## src/rtl/multicycle_control.sv

```systemverilog
// Multicycle MIPS control FSM; Moore outputs decoded from state (FETCH strobes qualified by mem_ready).
// Latency: R-type 4, lw 5, sw 4, beq/bne 3, j 3, addi 4; mem_ready=0 stalls FETCH, MEMRD and MEMWR.
module multicycle_control (
  input  logic       clk,
  input  logic       rst_n,
  input  logic [5:0] opcode,
  input  logic       mem_ready,
  output logic       PCWrite,
  output logic       PCWriteCond,
  output logic       IorD,
  output logic       MemRead,
  output logic       MemWrite,
  output logic       IRWrite,
  output logic       MemToReg,
  output logic       RegDst,
  output logic       RegWrite,
  output logic       ALUSrcA,
  output logic       BranchNe,
  output logic [1:0] ALUSrcB,
  output logic [1:0] ALUOp,
  output logic [1:0] PCSource,
  output logic [3:0] state,
  output logic       instr_done,
  output logic       illegal_op
);

  typedef enum logic [3:0] {
    S_IDLE   = 4'd0,
    S_FETCH  = 4'd1,
    S_DECODE = 4'd2,
    S_MEMADR = 4'd3,
    S_MEMRD  = 4'd4,
    S_MEMWB  = 4'd5,
    S_MEMWR  = 4'd6,
    S_EXEC   = 4'd7,
    S_ALUWB  = 4'd8,
    S_BRANCH = 4'd9,
    S_JUMP   = 4'd10,
    S_ADDIEX = 4'd11,
    S_ADDIWB = 4'd12
  } state_e;

  localparam logic [5:0] OP_RTYPE = 6'h00;
  localparam logic [5:0] OP_LW    = 6'h23;
  localparam logic [5:0] OP_SW    = 6'h2B;
  localparam logic [5:0] OP_BEQ   = 6'h04;
  localparam logic [5:0] OP_BNE   = 6'h05;
  localparam logic [5:0] OP_J     = 6'h02;
  localparam logic [5:0] OP_ADDI  = 6'h08;

  state_e state_q, state_d;

  always_ff @(posedge clk) begin
    if (!rst_n) state_q <= S_IDLE;
    else        state_q <= state_d;
  end

  always_comb begin
    state_d = S_IDLE;
    case (state_q)
      S_IDLE:   state_d = S_FETCH;
      S_FETCH:  state_d = mem_ready ? S_DECODE : S_FETCH;
      S_DECODE: begin
        case (opcode)
          OP_RTYPE:       state_d = S_EXEC;
          OP_LW, OP_SW:   state_d = S_MEMADR;
          OP_BEQ, OP_BNE: state_d = S_BRANCH;
          OP_J:           state_d = S_JUMP;
          OP_ADDI:        state_d = S_ADDIEX;
          default:        state_d = S_FETCH;
        endcase
      end
      S_MEMADR: state_d = (opcode == OP_LW) ? S_MEMRD : S_MEMWR;
      S_MEMRD:  state_d = mem_ready ? S_MEMWB : S_MEMRD;
      S_MEMWB:  state_d = S_FETCH;
      S_MEMWR:  state_d = mem_ready ? S_FETCH : S_MEMWR;
      S_EXEC:   state_d = S_ALUWB;
      S_ALUWB:  state_d = S_FETCH;
      S_BRANCH: state_d = S_FETCH;
      S_JUMP:   state_d = S_FETCH;
      S_ADDIEX: state_d = S_ADDIWB;
      S_ADDIWB: state_d = S_FETCH;
      default:  state_d = S_IDLE;
    endcase
  end

  always_comb begin
    PCWrite     = 1'b0;
    PCWriteCond = 1'b0;
    IorD        = 1'b0;
    MemRead     = 1'b0;
    MemWrite    = 1'b0;
    IRWrite     = 1'b0;
    MemToReg    = 1'b0;
    RegDst      = 1'b0;
    RegWrite    = 1'b0;
    ALUSrcA     = 1'b0;
    BranchNe    = 1'b0;
    ALUSrcB     = 2'b00;
    ALUOp       = 2'b00;
    PCSource    = 2'b00;
    instr_done  = 1'b0;
    illegal_op  = 1'b0;
    case (state_q)
      S_FETCH: begin
        MemRead = 1'b1;
        ALUSrcB = 2'b01;
        // PC and IR only advance once the instruction word has arrived
        PCWrite = mem_ready;
        IRWrite = mem_ready;
      end
      S_DECODE: begin
        ALUSrcB    = 2'b11;
        illegal_op = !(opcode inside {OP_RTYPE, OP_LW, OP_SW, OP_BEQ, OP_BNE, OP_J, OP_ADDI});
      end
      S_MEMADR: begin
        ALUSrcA = 1'b1;
        ALUSrcB = 2'b10;
      end
      S_MEMRD: begin
        MemRead = 1'b1;
        IorD    = 1'b1;
      end
      S_MEMWB: begin
        MemToReg   = 1'b1;
        RegWrite   = 1'b1;
        instr_done = 1'b1;
      end
      S_MEMWR: begin
        MemWrite   = 1'b1;
        IorD       = 1'b1;
        instr_done = mem_ready;
      end
      S_EXEC: begin
        ALUSrcA = 1'b1;
        ALUOp   = 2'b10;
      end
      S_ALUWB: begin
        RegDst     = 1'b1;
        RegWrite   = 1'b1;
        instr_done = 1'b1;
      end
      S_BRANCH: begin
        ALUSrcA     = 1'b1;
        ALUOp       = 2'b01;
        PCWriteCond = 1'b1;
        PCSource    = 2'b01;
        BranchNe    = (opcode == OP_BNE);
        instr_done  = 1'b1;
      end
      S_JUMP: begin
        PCWrite    = 1'b1;
        PCSource   = 2'b10;
        instr_done = 1'b1;
      end
      S_ADDIEX: begin
        ALUSrcA = 1'b1;
        ALUSrcB = 2'b10;
      end
      S_ADDIWB: begin
        RegWrite   = 1'b1;
        instr_done = 1'b1;
      end
      default: ;
    endcase
  end

  assign state = state_q;

endmodule

```

## config.mk

```make
export PLATFORM = asap7
export DESIGN_NAME = multicycle_control
export DESIGN_NICKNAME = d
export VERILOG_FILES = /design/src/rtl/multicycle_control.sv
export SDC_FILE = /design/constraint.sdc
export NUM_CORES = 1
export LEC_CHECK = 0
export BUFFER_PORTS_ARGS = -buffer_cell BUFx3_ASAP7_75t_R
export CAP_MARGIN = 20
export CORE_MARGIN = 0.5
export CORE_UTILIZATION = 44
export CORNER = TC
export CTS_BUF_LIST = BUFx16f_ASAP7_75t_R
export DETAILED_ROUTE_END_ITERATION = 16
export PLACE_DENSITY = 0.75
export SLEW_MARGIN = 20
export SYNTH_ARGS = -nofsm -noshare
export SYNTH_HDL_FRONTEND = slang
export SYNTH_SLANG_ARGS = --single-unit
```

## constraint.sdc

```tcl
# times in ps, capacitances in fF
create_clock -name clk -period 280 [get_ports clk]
set_clock_uncertainty 15 [all_clocks]
set_input_delay 28 -clock clk [delete_from_list [all_inputs] [get_ports clk]]
set_output_delay 28 -clock clk [all_outputs]
set_load 0.5 [all_outputs]
```

## asap7_excerpts/config.mk

```make
# Excerpt of asap7/config.mk
# A value set with ?= is a default, which the design's own settings replace.
export DONT_USE_CELLS          = *x1p*_ASAP7* *xp*_ASAP7*
export DONT_USE_CELLS          += SDF* ICG*
export PLACE_DENSITY ?= 0.60
export MIN_ROUTING_LAYER       ?= M2
export MIN_CLK_ROUTING_LAYER   ?= M4
export MAX_ROUTING_LAYER       ?= M7
```

## asap7_excerpts/tech.lef

```lef
# Excerpt of asap7/lef/asap7_tech_1x_201209.lef
LAYER M1
  TYPE ROUTING ;
  DIRECTION VERTICAL ;
  PITCH 0.036 ;
  WIDTH 0.018 ;
END M1
LAYER M2
  TYPE ROUTING ;
  DIRECTION HORIZONTAL ;
  WIDTH 0.018 ;
  PITCH 0.045 0.036 ;
END M2
LAYER M3
  TYPE ROUTING ;
  DIRECTION VERTICAL ;
  PITCH 0.036 ;
  WIDTH 0.018 ;
END M3
LAYER M4
  TYPE ROUTING ;
  DIRECTION HORIZONTAL ;
  PITCH 0.048 ;
  WIDTH 0.024 ;
END M4
LAYER M5
  TYPE ROUTING ;
  DIRECTION VERTICAL ;
  PITCH 0.048 ;
  WIDTH 0.024 ;
END M5
LAYER M6
  TYPE ROUTING ;
  DIRECTION HORIZONTAL ;
  PITCH 0.064 ;
  WIDTH 0.032 ;
END M6
LAYER M7
  TYPE ROUTING ;
  DIRECTION VERTICAL ;
  PITCH 0.064 ;
  WIDTH 0.032 ;
  TYPE ROUTING ;
  DIRECTION VERTICAL ;
END M7
# Excerpt of asap7/lef/asap7sc7p5t_28_R_1x_220121a.lef
SITE asap7sc7p5t
  CLASS CORE ;
  SIZE 0.054 BY 0.270 ;
END asap7sc7p5t
```

## asap7_excerpts/setRC.tcl

```tcl
# Excerpt of asap7/setRC.tcl
# Resistance in kohm and capacitance in fF, per um of wire. Final timing uses extracted values instead.
set_layer_rc -layer M2 -resistance 4.62311E-02 -capacitance 1.84542E-01
set_layer_rc -layer M3 -resistance 3.63251E-02 -capacitance 1.53955E-01
set_layer_rc -layer M4 -resistance 2.03083E-02 -capacitance 1.89434E-01
set_layer_rc -layer M5 -resistance 1.93005E-02 -capacitance 1.71593E-01
set_layer_rc -layer M6 -resistance 1.18619E-02 -capacitance 1.76146E-01
set_layer_rc -layer M7 -resistance 1.25311E-02 -capacitance 1.47030E-01
set_wire_rc -signal -resistance 3.23151E-02 -capacitance 1.73323E-01
set_wire_rc -clock -resistance 5.13971E-02 -capacitance 1.44549E-01
```

## asap7_excerpts/cells.lib

```liberty
/* Parts of the Liberty data used for synthesis and timing (excerpt, values as in the source). It
   holds, for a selection of cell families, the type with the most instances after synthesis of the
   first run. It also covers part of the worst setup path after layout of the first run. Delay
   tables are given for some arcs of that path, cut to the rows and columns near its slews and
   loads. Of an arc's conditions, only those that set its delay on the path are kept. Further tables
   are examples, with their first few index points only. All files have the units and conditions of
   the first. Other cells, attributes and tables are omitted. */
/* asap7/lib/NLDM/asap7sc7p5t_AO_RVT_TT_nldm_211120.lib.gz */
library (asap7sc7p5t_AO_RVT_TT_nldm_211120) {
  delay_model : table_lookup;
  capacitive_load_unit (1,ff);
  leakage_power_unit : "1pW";
  time_unit : "1ps";
  voltage_unit : "1V";
  input_threshold_pct_fall : 50;
  input_threshold_pct_rise : 50;
  nom_temperature : 25;
  nom_voltage : 0.7;
  output_threshold_pct_fall : 50;
  output_threshold_pct_rise : 50;
  slew_lower_threshold_pct_fall : 10;
  slew_lower_threshold_pct_rise : 10;
  slew_upper_threshold_pct_fall : 90;
  slew_upper_threshold_pct_rise : 90;
  operating_conditions (PVT_0P7V_25C) {
    process : 1;
    temperature : 25;
    voltage : 0.7;
  }
  lu_table_template (delay_template_7x7_x1) {
    variable_1 : input_net_transition;
    variable_2 : total_output_net_capacitance;
  }
  cell (AO21x1_ASAP7_75t_R) {
    area : 0.08748;
    leakage_power () {
      value : 121.333;
    }
    pin (Y) {
      direction : output;
      function : "(A1 * A2) + (B)";
      timing () {
        related_pin : "B";
        timing_sense : positive_unate;
        timing_type : combinational;
        when : "(!A1 * A2)";
        cell_rise (delay_template_7x7_x1) {
          index_1 ("10, 20");
          index_2 ("0.72, 1.44");
          values ( \
            "15.5146, 18.6053", \
            "18.483, 21.5831" \
          );
        }
      }
    }
    pin (A1) {
      direction : input;
      capacitance : 0.556025;
    }
    pin (A2) {
      direction : input;
      capacitance : 0.57002;
    }
    pin (B) {
      direction : input;
      capacitance : 0.570737;
    }
  }
}
/* asap7/lib/NLDM/asap7sc7p5t_INVBUF_RVT_TT_nldm_220122.lib.gz */
library (asap7sc7p5t_INVBUF_RVT_TT_nldm_211120) {
  lu_table_template (delay_template_7x7_x1) {
    variable_1 : input_net_transition;
    variable_2 : total_output_net_capacitance;
  }
  cell (BUFx3_ASAP7_75t_R) {
    area : 0.08748;
    pin (Y) {
      direction : output;
      function : "A";
      timing () {
        related_pin : "A";
        timing_sense : positive_unate;
        timing_type : combinational;
        cell_rise (delay_template_7x7_x1) {
          index_1 ("5, 10, 20, 40, 80");
          index_2 ("1.44, 2.88, 5.76, 11.52");
          values ( \
            "15.3359, 17.743, 21.9643, 29.8402", \
            "17.108, 19.5031, 23.7218, 31.6066", \
            "20.3993, 22.7706, 26.961, 34.7612", \
            "25.6271, 28.069, 32.3295, 40.228", \
            "32.6833, 35.2581, 39.5581, 47.4627" \
          );
        }
      }
    }
    pin (A) {
      direction : input;
      capacitance : 0.62959;
    }
  }
  cell (INVx1_ASAP7_75t_R) {
    area : 0.04374;
    leakage_power () {
      value : 51.1588;
    }
    pin (Y) {
      direction : output;
      function : "!A";
    }
    pin (A) {
      direction : input;
      capacitance : 0.619928;
    }
  }
}
/* asap7/lib/NLDM/asap7sc7p5t_SEQ_RVT_TT_nldm_220123.lib */
library (asap7sc7p5t_SEQ_RVT_TT_nldm_220123) {
  lu_table_template (delay_template_7x7) {
    variable_1 : input_net_transition;
    variable_2 : total_output_net_capacitance;
  }
  cell (DFFHQNx1_ASAP7_75t_R) {
    area : 0.2916;
    pin (QN) {
      direction : output;
      function : "IQN";
      timing () {
        related_pin : "CLK";
        timing_sense : non_unate;
        timing_type : rising_edge;
        cell_rise (delay_template_7x7) {
          index_1 ("5, 10");
          index_2 ("1.44, 2.88, 5.76");
          values ( \
            "51.7585, 59.6949, 73.0025", \
            "53.4897, 61.4278, 74.7336" \
          );
        }
      }
    }
    pin (CLK) {
      direction : input;
      capacitance : 0.474736;
    }
    pin (D) {
      direction : input;
      capacitance : 0.558822;
    }
    ff (IQN,IQNN) {
      clocked_on : "CLK";
      next_state : "!D";
    }
  }
}
/* asap7/lib/NLDM/asap7sc7p5t_SIMPLE_RVT_TT_nldm_211120.lib.gz */
library (asap7sc7p5t_SIMPLE_RVT_TT_nldm_211120) {
  lu_table_template (delay_template_7x7_x1) {
    variable_1 : input_net_transition;
    variable_2 : total_output_net_capacitance;
  }
  power_lut_template (power_template_7x7_x1) {
    variable_1 : input_transition_time;
    variable_2 : total_output_net_capacitance;
  }
  cell (AND3x1_ASAP7_75t_R) {
    area : 0.08748;
    leakage_power () {
      value : 100.76;
    }
    pin (Y) {
      direction : output;
      function : "(A * B * C)";
      timing () {
        related_pin : "B";
        timing_sense : positive_unate;
        timing_type : combinational;
        cell_rise (delay_template_7x7_x1) {
          index_1 ("20, 40, 80");
          index_2 ("0.72, 1.44, 2.88");
          values ( \
            "26.3619, 30.0796, 36.5231", \
            "30.2558, 34.1009, 40.6426", \
            "36.0929, 39.9638, 46.6283" \
          );
        }
      }
      timing () {
        related_pin : "C";
        timing_sense : positive_unate;
        timing_type : combinational;
        cell_rise (delay_template_7x7_x1) {
          index_1 ("10, 20");
          index_2 ("0.72, 1.44, 2.88");
          values ( \
            "24.2844, 28.0267, 34.4878", \
            "26.0358, 29.7683, 36.2138" \
          );
        }
      }
      internal_power () {
        related_pin : "C";
        rise_power (power_template_7x7_x1) {
          index_1 ("5, 10");
          index_2 ("0.72, 1.44");
          values ( \
            "0.0961498, 0.100344", \
            "0.092988, 0.09699" \
          );
        }
      }
    }
    pin (A) {
      direction : input;
      capacitance : 0.589755;
    }
    pin (B) {
      direction : input;
      capacitance : 0.553015;
    }
    pin (C) {
      direction : input;
      capacitance : 0.55229;
    }
  }
  cell (NAND2x1_ASAP7_75t_R) {
    area : 0.08748;
    leakage_power () {
      value : 91.2355;
    }
    pin (Y) {
      direction : output;
      function : "(!A) + (!B)";
    }
    pin (A) {
      direction : input;
      capacitance : 0.990183;
    }
    pin (B) {
      direction : input;
      capacitance : 0.990331;
    }
  }
  cell (OR3x1_ASAP7_75t_R) {
    area : 0.08748;
    leakage_power () {
      value : 98.7865;
    }
    pin (Y) {
      direction : output;
      function : "(A) + (B) + (C)";
    }
    pin (A) {
      direction : input;
      capacitance : 0.591509;
    }
    pin (B) {
      direction : input;
      capacitance : 0.553062;
    }
    pin (C) {
      direction : input;
      capacitance : 0.553348;
    }
  }
}
```

-- Word level (Yosys, flattened, before mapping)
Index checks and enable logic that the tools add are counted.
- input port bits: 9
- bits in registers: 4
- eq/ne operators: 18
- reduce and logical (&&, ||, !) cells: 13
- multiplexer cells: 22
- operators with widths (operator ; count):
    4-bit case mux with 8 select lines ; 1
    4-bit == test, second input constant ; 5
    4-bit case mux with 5 select lines ; 1
    4-bit by 3-bit == test with 1-bit output, second input constant ; 4
    6-bit by 3-bit == test with 1-bit output, second input constant ; 2
    6-bit == test, second input constant ; 2
    1-bit two-way mux ; 12
    2-bit OR reduction ; 5
    4-bit by 2-bit == test with 1-bit output, second input constant ; 2
    2-bit case mux with 2 select lines ; 2
    7-bit nonzero test ; 1
    6-bit by 2-bit == test with 1-bit output, second input constant ; 1
    6-bit by 4-bit == test with 1-bit output, second input constant ; 1
    6-bit logical NOT ; 1
    2-bit case mux with 3 select lines ; 1
    6-bit OR reduction ; 1
    5-bit OR reduction ; 1
    4-bit by 1-bit == test with 1-bit output, second input constant ; 1
    4-bit logical NOT ; 1
    2-bit two-way mux ; 2
    1-bit case mux with 2 select lines ; 2
    4-bit OR reduction ; 1
    3-bit two-way mux ; 1
    3-bit OR reduction ; 1
    1-bit logical NOT ; 1

-- Longest topological paths before layout
Gate-level depths: netlist of the first run.
- depth after elaboration: 4
- gate-level depth with buffers: 6
- gate-level depth less buffers: 5

-- Least setup slack after synthesis of the first run
No wires, ideal clock.
- path kind: reg-to-reg
- from: register state_q[0] (netlist: state[0])
- to: register state_q[3] (netlist: state[3])
- path buffers: 1
- arrival: 197.8 ps
- data required time: 244.4 ps
- cell stages (with the launch flop): 7
- clock period less this slack: 233.4 ps
- path slack: 46.6 ps
- cell sequence: DFFHQNx1 > BUFx4f > NOR2x2 > NOR2x1 > NAND2x1 > OA21x2 > AND4x1
- longest elaborated chain between the ends: 3
- elaborated cells between the ends (all ways): 15
- those cells by class: 12 x eq/ne; 1 x mux; 2 x reduce/logical
- ends and longest elaborated chain (element ; line ; RTL):
    start: declaration ; 51 ; state_e state_q, state_d;
    start signal: assignment ; 55 ; else state_q <= state_d;
    4-bit == test (tied with other cells) ; 60 ; case (state_q)
    6-bit OR reduction (no line) ; n/a ;
    4-bit case mux with 8 select lines (*) ; 60 ;
Mark *: on every way between the ends. The rest lies on a longest branch, timed or not.
A chain may end at the register's enable or synchronous reset.

-- Worst setup path in the final report of the first run
- from: register state_q[0] (netlist: state[0])
- to: output port instr_done
- longest elaborated chain between the ends: 3
- elaborated cells between the ends (all ways): 8
- those cells by class: 6 x eq/ne; 1 x mux; 1 x reduce/logical
- ends and longest elaborated chain (element ; line ; RTL):
    4-bit == test / 4-bit by 3-bit == test with 1-bit output (equally long branches) ; 104 ; case (state_q)
    5-bit OR reduction (no line) ; n/a ;
    1-bit case mux with 2 select lines (*) ; 104 ;
    end: declaration ; 23 ; output logic instr_done,
Marks and branches as above.

-- The excerpt's cells in the synthesized netlist of the first run
- cells by type (cell type ; count ; area (µm²)):
    AND3x1 ; 11 ; 0.962
    INVx1 ; 8 ; 0.350
    AO21x1 ; 5 ; 0.437
    NAND2x1 ; 5 ; 0.437
    OR3x1 ; 5 ; 0.437
    DFFHQNx1 ; 4 ; 1.166
    BUFx3 ; 1 ; 0.087
    other types (24) ; 52 ; 5.657
    all cells ; 91 ; 9.535

-- Cell delays on the worst setup path of the routed design of the first run
Extracted parasitics: loads include the wires, and delays are computed at the effective capacitance, not at the whole load.
- path kind: reg-to-output
- clock arrival at the launching flip-flop: 33.5 ps
- arc by arc (cell type ; timing arc ; transitions ; wire delay to the input (ps) ; input transition (ps) ; load capacitance (fF) ; cell delay (ps) ; arrival at the output (ps)):
    DFFHQNx1 ; CLK -> QN ; rise -> rise ; 0.0 ; 6.6 ; 3.52 ; 63.0 ; 96.5
    BUFx3 ; A -> Y ; rise -> rise ; 0.3 ; 43.3 ; 5.40 ; 32.2 ; 129.0
    AND3x1 ; B -> Y ; rise -> rise ; 0.6 ; 21.2 ; 0.67 ; 26.3 ; 155.9
    AO21x1 ; B -> Y ; rise -> rise ; 0.0 ; 12.5 ; 0.59 ; 15.7 ; 171.6
    AND3x1 ; C -> Y ; rise -> rise ; 0.0 ; 10.3 ; 0.64 ; 23.9 ; 195.5
    AO21x1 ; B -> Y ; rise -> rise ; 0.1 ; 12.6 ; 0.78 ; 16.5 ; 212.1
    BUFx3 ; A -> Y ; rise -> rise ; 0.1 ; 11.8 ; 0.56 ; 16.2 ; 228.4
- arrival: 228.5 ps
- data required time: 237.0 ps
- path slack: 8.5 ps

==> results of run 1 <==
-- layout make-up --
type / count / area share, %
inverters: 11 / 3.830
repair buffers: 39 / 24.22
well taps: 34 / 7.039
multi-input cells: 68 / 49.69
clock buffers: 3 / 6.832
flip-flops and latches: 4 / 8.385
-- kinds of logic (layout without fill, tap and decap cells) --
| logic type | after synthesis | after routing | share of synthesized area [%] |
|---|---|---|---|
| AO/OA/AOI/OAI | 20 | 20 | 23.85 |
| XOR/XNOR | 1 | 1 | 1.682 |
| buffers and inverters | 19 | 53 | 14.37 |
| flip-flops | 4 | 4 | 12.23 |
| AND/OR/NAND/NOR | 47 | 47 | 47.86 |
-- cells in the final DEF, fill, tap and decap left out --
master,count
NOR2x2,2
AOI21x1,1
OA21x2,4
BUFx16f,3
AOI211x1,1
NAND2x1,5
OA211x2,4
AND3x1,11
BUFx3,39
AOI22x1,1
AND3x2,1
INVx3,1
AND4x2,1
XNOR2x2,1
AND2x2,8
OR2x2,1
NOR2x1,3
AO21x1,5
AND4x1,3
DFFHQNx2,1
OR4x1,2
OR5x1,3
INVx2,2
OAI21x1,3
DFFHQNx1,3
INVx1,8
NAND2x2,1
NAND3x1,1
OA222x2,1
OR3x1,5
-- timing repair --
action | CTS | global route
setup endpoints to repair | 1 | 2
setup buffers | 0 | 1
resized for setup | 1 | 0
-- cells in the mapped netlist, drive strengths merged --
master,count
OR4,2
XNOR2,1
AND2,8
BUF,8
AOI211,1
AND3,12
OA222,1
OR3,5
INV,11
OR2,1
AOI21,1
AOI22,1
NOR2,5
DFFHQN,4
NAND3,1
OR5,3
OA211,4
OA21,4
NAND2,6
AND4,4
AO21,5
OAI21,3
-- layer usage --
layer	vias to the layer above	share of wire [%]	track usage, %
M7	-	0	0
M6	0	0	0
M5	0	1.9	3.418
M4	11	10	1.441
M3	64	55	20.88
M2	480	32	19.97
M1	390	-	-
-- through the flow --
step / area, um^2 / total power, uW / utilization [%] / hold slack [ps] / instances
2_1_floorplan: 9.535 / 47.77 / - / 16.63 / 91
6_report: 14.08 / 149.8 / 66.85 / 0.5521 / 159
3_5_place_dp: 13.02 / 62.40 / 61.80 / 35.91 / 155
3_3_place_gp: 13.02 / 62.05 / 61.80 / 35.21 / 155
4_1_cts: 14.00 / 149.7 / 66.44 / 0.3661 / 158
5_1_grt: 14.08 / 153.6 / 66.85 / 1.058 / 159
-- worst max path at each step --
stage / slack (ps) / to / cells after the start
detailed placement: 30 / state[1]$_SDFF_PN0_ / 6
CTS: 0.04 / instr_done / 6
finish: 9 / instr_done / 6
global route: 2 / instr_done / 6
floorplan: 47 / state[3]$_SDFF_PN0_ / 6
global placement: 33 / state[1]$_SDFF_PN0_ / 6
-- where the power goes --
| group | switching (uW) | internal, uW |
|---|---|---|
| logic | 19.4 | 23.4 |
| registers | 1.35 | 18.8 |
| clock network | 13.3 | 73.6 |
-- worst reg2reg max path, stage by stage (launching register included) --
cell and delay (ps):
DFFHQNx1 62, BUFx3 30, NAND2x2 20, NOR2x2 17, OA211x2 38, OR4x1 38
AND3x2 19
==> results.md, run 1 <==
- Starting Density: 45.26%
- Post-route DRC: 0
- Syn_area_per_cell: 0.1048 um^2
- Number of max-cap violations: 0
- Register area share after synthesis: 12.23%
- Die Area: 31.98 um^2
- Top cells by area, synth: DFFHQNx1 12%, AND3x1 10%, AND2x2 7.3%
- Endpoints failing hold: 0
- Vias in the first global route: slightly below 900
- M2 wire length: 68 um
- Worst path bufs/invs: 2
- Nature of the critical path endpoint: output port
- Syn Std Cell Area: around 9.5 um^2
- LEAKAGE: 0.01581 uW
- Slowest cell on the critical path: DFFHQNx1
- First-pass GRT wire length: around 370 um
- Clk sinks: 4
- Worst setup margin: 8.539 ps
- Largest net degree at the start of global routing: 16
- Hold EP: state[1]$_SDFF_PN0_
- R2R setup slack: about 38 ps
- Ys Warns: 1
- Hold/Removal Path Class: input pin to flip-flop
- Die height: 5.655 um
- Unrepaired setup endpoints after global routing: false
- Fillers: 133
- WHS Path Cells: 2
- Worst rel slew slack: 84.54%
- Final GP Congestion: approximately 0.47
- M4 Routed Length: 22 um
- Status: finished clean
- Worst EP arrival: 228 ps
- Clk Latency, worst-skew pair: 33 ps
- Pwr dens: roughly 11000 nW/um^2
- Row Count: 17
- Reg2reg path depth: 6
- CTS tree: built
- Yosys top cell by area: DFFHQNx1
- Max incr delay on CP: about 63 ps
- Wire per inst: around 1.3 um
- Largest register FFs: 4
- Initial drt markers: 27
- Core box area: approximately 21 um^2
- Post-Syn Instances: 91
- Vias per cell: 5.943
- Drt first pass iters: 2
- ANT nets after route: 0
- TritonCTS buffer count: 3
- Startpoint types: flip-flop
- Hold Startpoint: rst_n
- Pins Over Slew Limit: 0
- Fin nets: 136
- Least-Margin Pin Slew: 49.47 ps
- Inserted Diodes: 0
- H-tree depth: 1
- FF-to-FF Start: state[0]$_SDFF_PN0_
- Crit Reg-Reg Endpoint: state[1]$_SDFF_PN0_
- Multi-input gate area: between 6 and 7 um^2
- Period Utilization, post-route: 96.95%
- Yosys top cell area share: 12.23%
- Routed wire length on M3: 116 um
- PortBufs: 31
- Number of distinct library cells after synthesis: 31
- Clock root buffer: BUFx16f
- Post-layout min period: between 200 and 300 ps
- Routed via count: 945
- Max VDD drop: 4.148 mV
- Clk buf depth: 2
- FF/Latch Area: 1.181 um^2
- Final setup TNS: 0 ps
- Yosys reg bits: 4
- Critical Path Start: state[0]$_SDFF_PN0_
- DRT Wirelength: 212 um
- Area delta synth->final: 47.71%
- IO Count: 32
- Overflow after GRT: 0
- Die width: 5.655 um
- Crit Path Class: flip-flop to output port
- CP top delay family: flip-flops
- Critical Path RT: 237 ps
- Share of layout cells above drive strength 1: 56.00%
- Crit-path max FO: 6
- Setup WS pre-CTS: 30.40 ps
- Setup Viol. Count Final: 0
- Clock Pin Slew Worst Setup and Hold Paths: ~6.6 ps
- Overall Global Routing Usage: 9.473%
- Fmax: 3.684 GHz
- Worst-path cell chain: BUFx3 > AND3x1 > AO21x1 > AND3x1 > AO21x1 > BUFx3
- Hold bufs inserted after CTS: 0
- DP HPWL: roughly 170 um
- Post-synth net total: 100
Note: power is estimated with default switching activity, not from simulation.
==> run 2: changes to the inputs <==
CORE_UTILIZATION = 45   (was 44)
GPL_TIMING_DRIVEN = 0   (was not set)
PLACE_DENSITY = 0.73   (was 0.75)
==> run 2 against run 1 <==
Clock power about the same. Routed wire length grew 9.9%. Combinational power up 3%. Critical path type unchanged.
==> results.md, run 2 (synthesis results as in run 1) <==
- IO Count: 32 (unchanged)
- Share of layout cells above drive strength 1: 58.14% (+2.1 points)
- Max VDD drop: 3.586 mV (-14%)
- Least-Margin Pin Slew: 40.19 ps (-9.274 ps)
- Clk sinks: 4 (unchanged)
- Placement Cell Area: 13.18 um^2 (+1.2%)
- Max incr delay on CP: 60 ps (-3 ps)
- Reg2reg path depth: 6 (unchanged)
- H-tree depth: 1 (unchanged)
- TritonCTS buffer count: 3 (unchanged)
- Vias per cell: 6.112 (+2.8%)
- Worst-path cell chain: BUFx12f > AND2x2 > AND3x2 > AND3x1 > BUFx3
- ANT nets after route: 0 (unchanged)
- Endpoints failing hold: 0 (unchanged)
- Final Cell Area: 14.58 um^2 (+3.5%)
- Unrepaired setup endpoints after global routing: false
- Clock root buffer: BUFx16f
- Area delta synth->final: 52.91%
- Initial drt markers: 13 (-52%)
- Slowest cell on the critical path: DFFHQNx1
- Hold Startpoint: rst_n
- Crit-path max FO: 10 (+4)
- Most common cell after layout, fill and taps aside: BUFx3
- DP HPWL: 177 um (+1.7%)
- Die width: 5.603 um (-0.92%)
- Post-Layout Cell Count: 161 (+1.3%)
- Uppermost layer routed: M5
- Status: finished clean
- Worst path bufs/invs: 2 (unchanged)
- Largest register FFs: 4 (unchanged)
- Overall Global Routing Usage: 9.777% (+0.30 points)
- Overflow after GRT: 0 (unchanged)
- CTS tree: built
- Largest net degree at the start of global routing: 11 (-5)
- Final GP Congestion: 0.4778 (+1.1%)
- Setup Viol. Count Final: 0 (unchanged)
- CP Depth: 5 (-1)
- Startpoint types: flip-flop
- FF-to-FF Start: state[2]$_SDFF_PN0_
- Inserted Diodes: 0 (unchanged)
- Nature of the critical path endpoint: output port
- Pwr dens: 10400 nW/um^2 (-2.2%)
- Drt first pass iters: 2 (unchanged)
- Starting Density: 48.66% (+3.4 points)
- Core box area: 19.60 um^2 (-7.0%)
- Most frequent cells in the layout: 35 x BUFx3, 10 x AND3x1, 8 x INVx1, 8 x AND2x2
- Wire per inst: 1.447 um (+8.5%)
- M2 wire length: 83 um (+22%)
- Row Count: 16 (-1)
- WHS Path Cells: 3 (+1)
- Final setup TNS: 0 ps (unchanged)
- Crit Path Class: flip-flop to output port
- Dpl cells: 154 (-0.65%)
- Vias in the first global route: 884 (-1.1%)
- First-pass GRT wire length: 375 um (+2.5%)
- Clk buf depth: 2 (unchanged)
- Routed via count: 984 (+4.1%)
- DRT Wirelength: 233 um (+9.9%)
- Critical Path Start: state[2]$_SDFF_PN0_
- M4 Routed Length: 25 um (+14%)
- LEAKAGE: 0.01713 uW (+8.4%)
- Worst rel slew slack: 87.44% (+2.9 points)
- CP top delay family: simple AND/OR/NAND/NOR gates
- Routed wire length on M3: 117 um (+0.86%)
- Post-layout min period: 274.8 ps (+3.315 ps)
- Pins Over Slew Limit: 0 (unchanged)
- Fin nets: 140 (+2.9%)
- Setup WS pre-CTS: 20.12 ps (-10.28 ps)
- Number of max-cap violations: 0 (unchanged)
- Worst EP arrival: 232 ps (+3 ps)
- PortBufs: 31 (unchanged)
- Clock Pin Slew Worst Setup and Hold Paths: 7 ps (about the same)
- Worst setup margin: 5.224 ps (-3.315 ps)
- Critical Path RT: 237 ps (about the same)
- Clk Latency, worst-skew pair: 34 ps (about the same)
- Die Area: 31.39 um^2 (-1.8%)
- Period Utilization, post-route: 98.13% (+1.2 points)
- Post-route DRC: 0 (unchanged)
- Die height: 5.603 um (-0.92%)
- Fmax: 3.639 GHz (-1.2%)
- Total power: 151.7 uW (+1.2%)
- Hold/Removal Path Class: input pin to flip-flop
==> run 2: area by class of cell <==
type                            instances  area, um^2
Clock buffer                            3      0.9623
Multi-Input combinational cell         68       7.013
Sequential cell                         4       1.181
Timing Repair Buffer                   35       3.047
Tap cell                               32      0.9331
Inverter                               11      0.5395
Fill cell                             120       5.016
Buffer                                  8      0.9040
==> run 2: power by group <==
group / total, uW / internal (uW) / switching (uW)
clock network: 87.2 / 73.6 / 13.6
registers: 20.3 / 18.8 / 1.45
logic: 44.2 / 24.2 / 20.1
total: 152 / 117 / 35.1
==> run 2: final timing paths <==
path              slack (ps)             endpoint
setup / recovery           5             BranchNe
hold reg to reg           90  state[2]$_SDFF_PN0_
hold / removal            17  state[1]$_SDFF_PN0_
setup reg to reg          37  state[1]$_SDFF_PN0_
==> run 2: tightest hold or removal path, cell delays in order <==
cell,delay (ps)
BUFx2,16
BUFx3,18
AND3x2,17
==> run 2: repair_timing <==
item,CTS,global route
setup buffers,1,2
gates cloned,0,0
hold buffers,1,0
setup endpoints to repair,2,3
hold endpoints to repair,1,0
resized for setup,2,2
==> run 2: per-layer routing <==
metal  global-route usage [%]  up-vias
M1                          -      398
M2                      21.49      502
M3                      20.29       71
M4                      2.183       13
M5                      3.459        0
M6                          0        0
M7                          0        -
==> run 2: through the flow <==
step	hold slack, ps	utilization, %
after floorplan	16.63	-
final	17.02	74.40
after detailed placement	34.96	67.26
after CTS	15.05	73.14
after global routing	16.56	74.40
after global placement	34.45	67.26
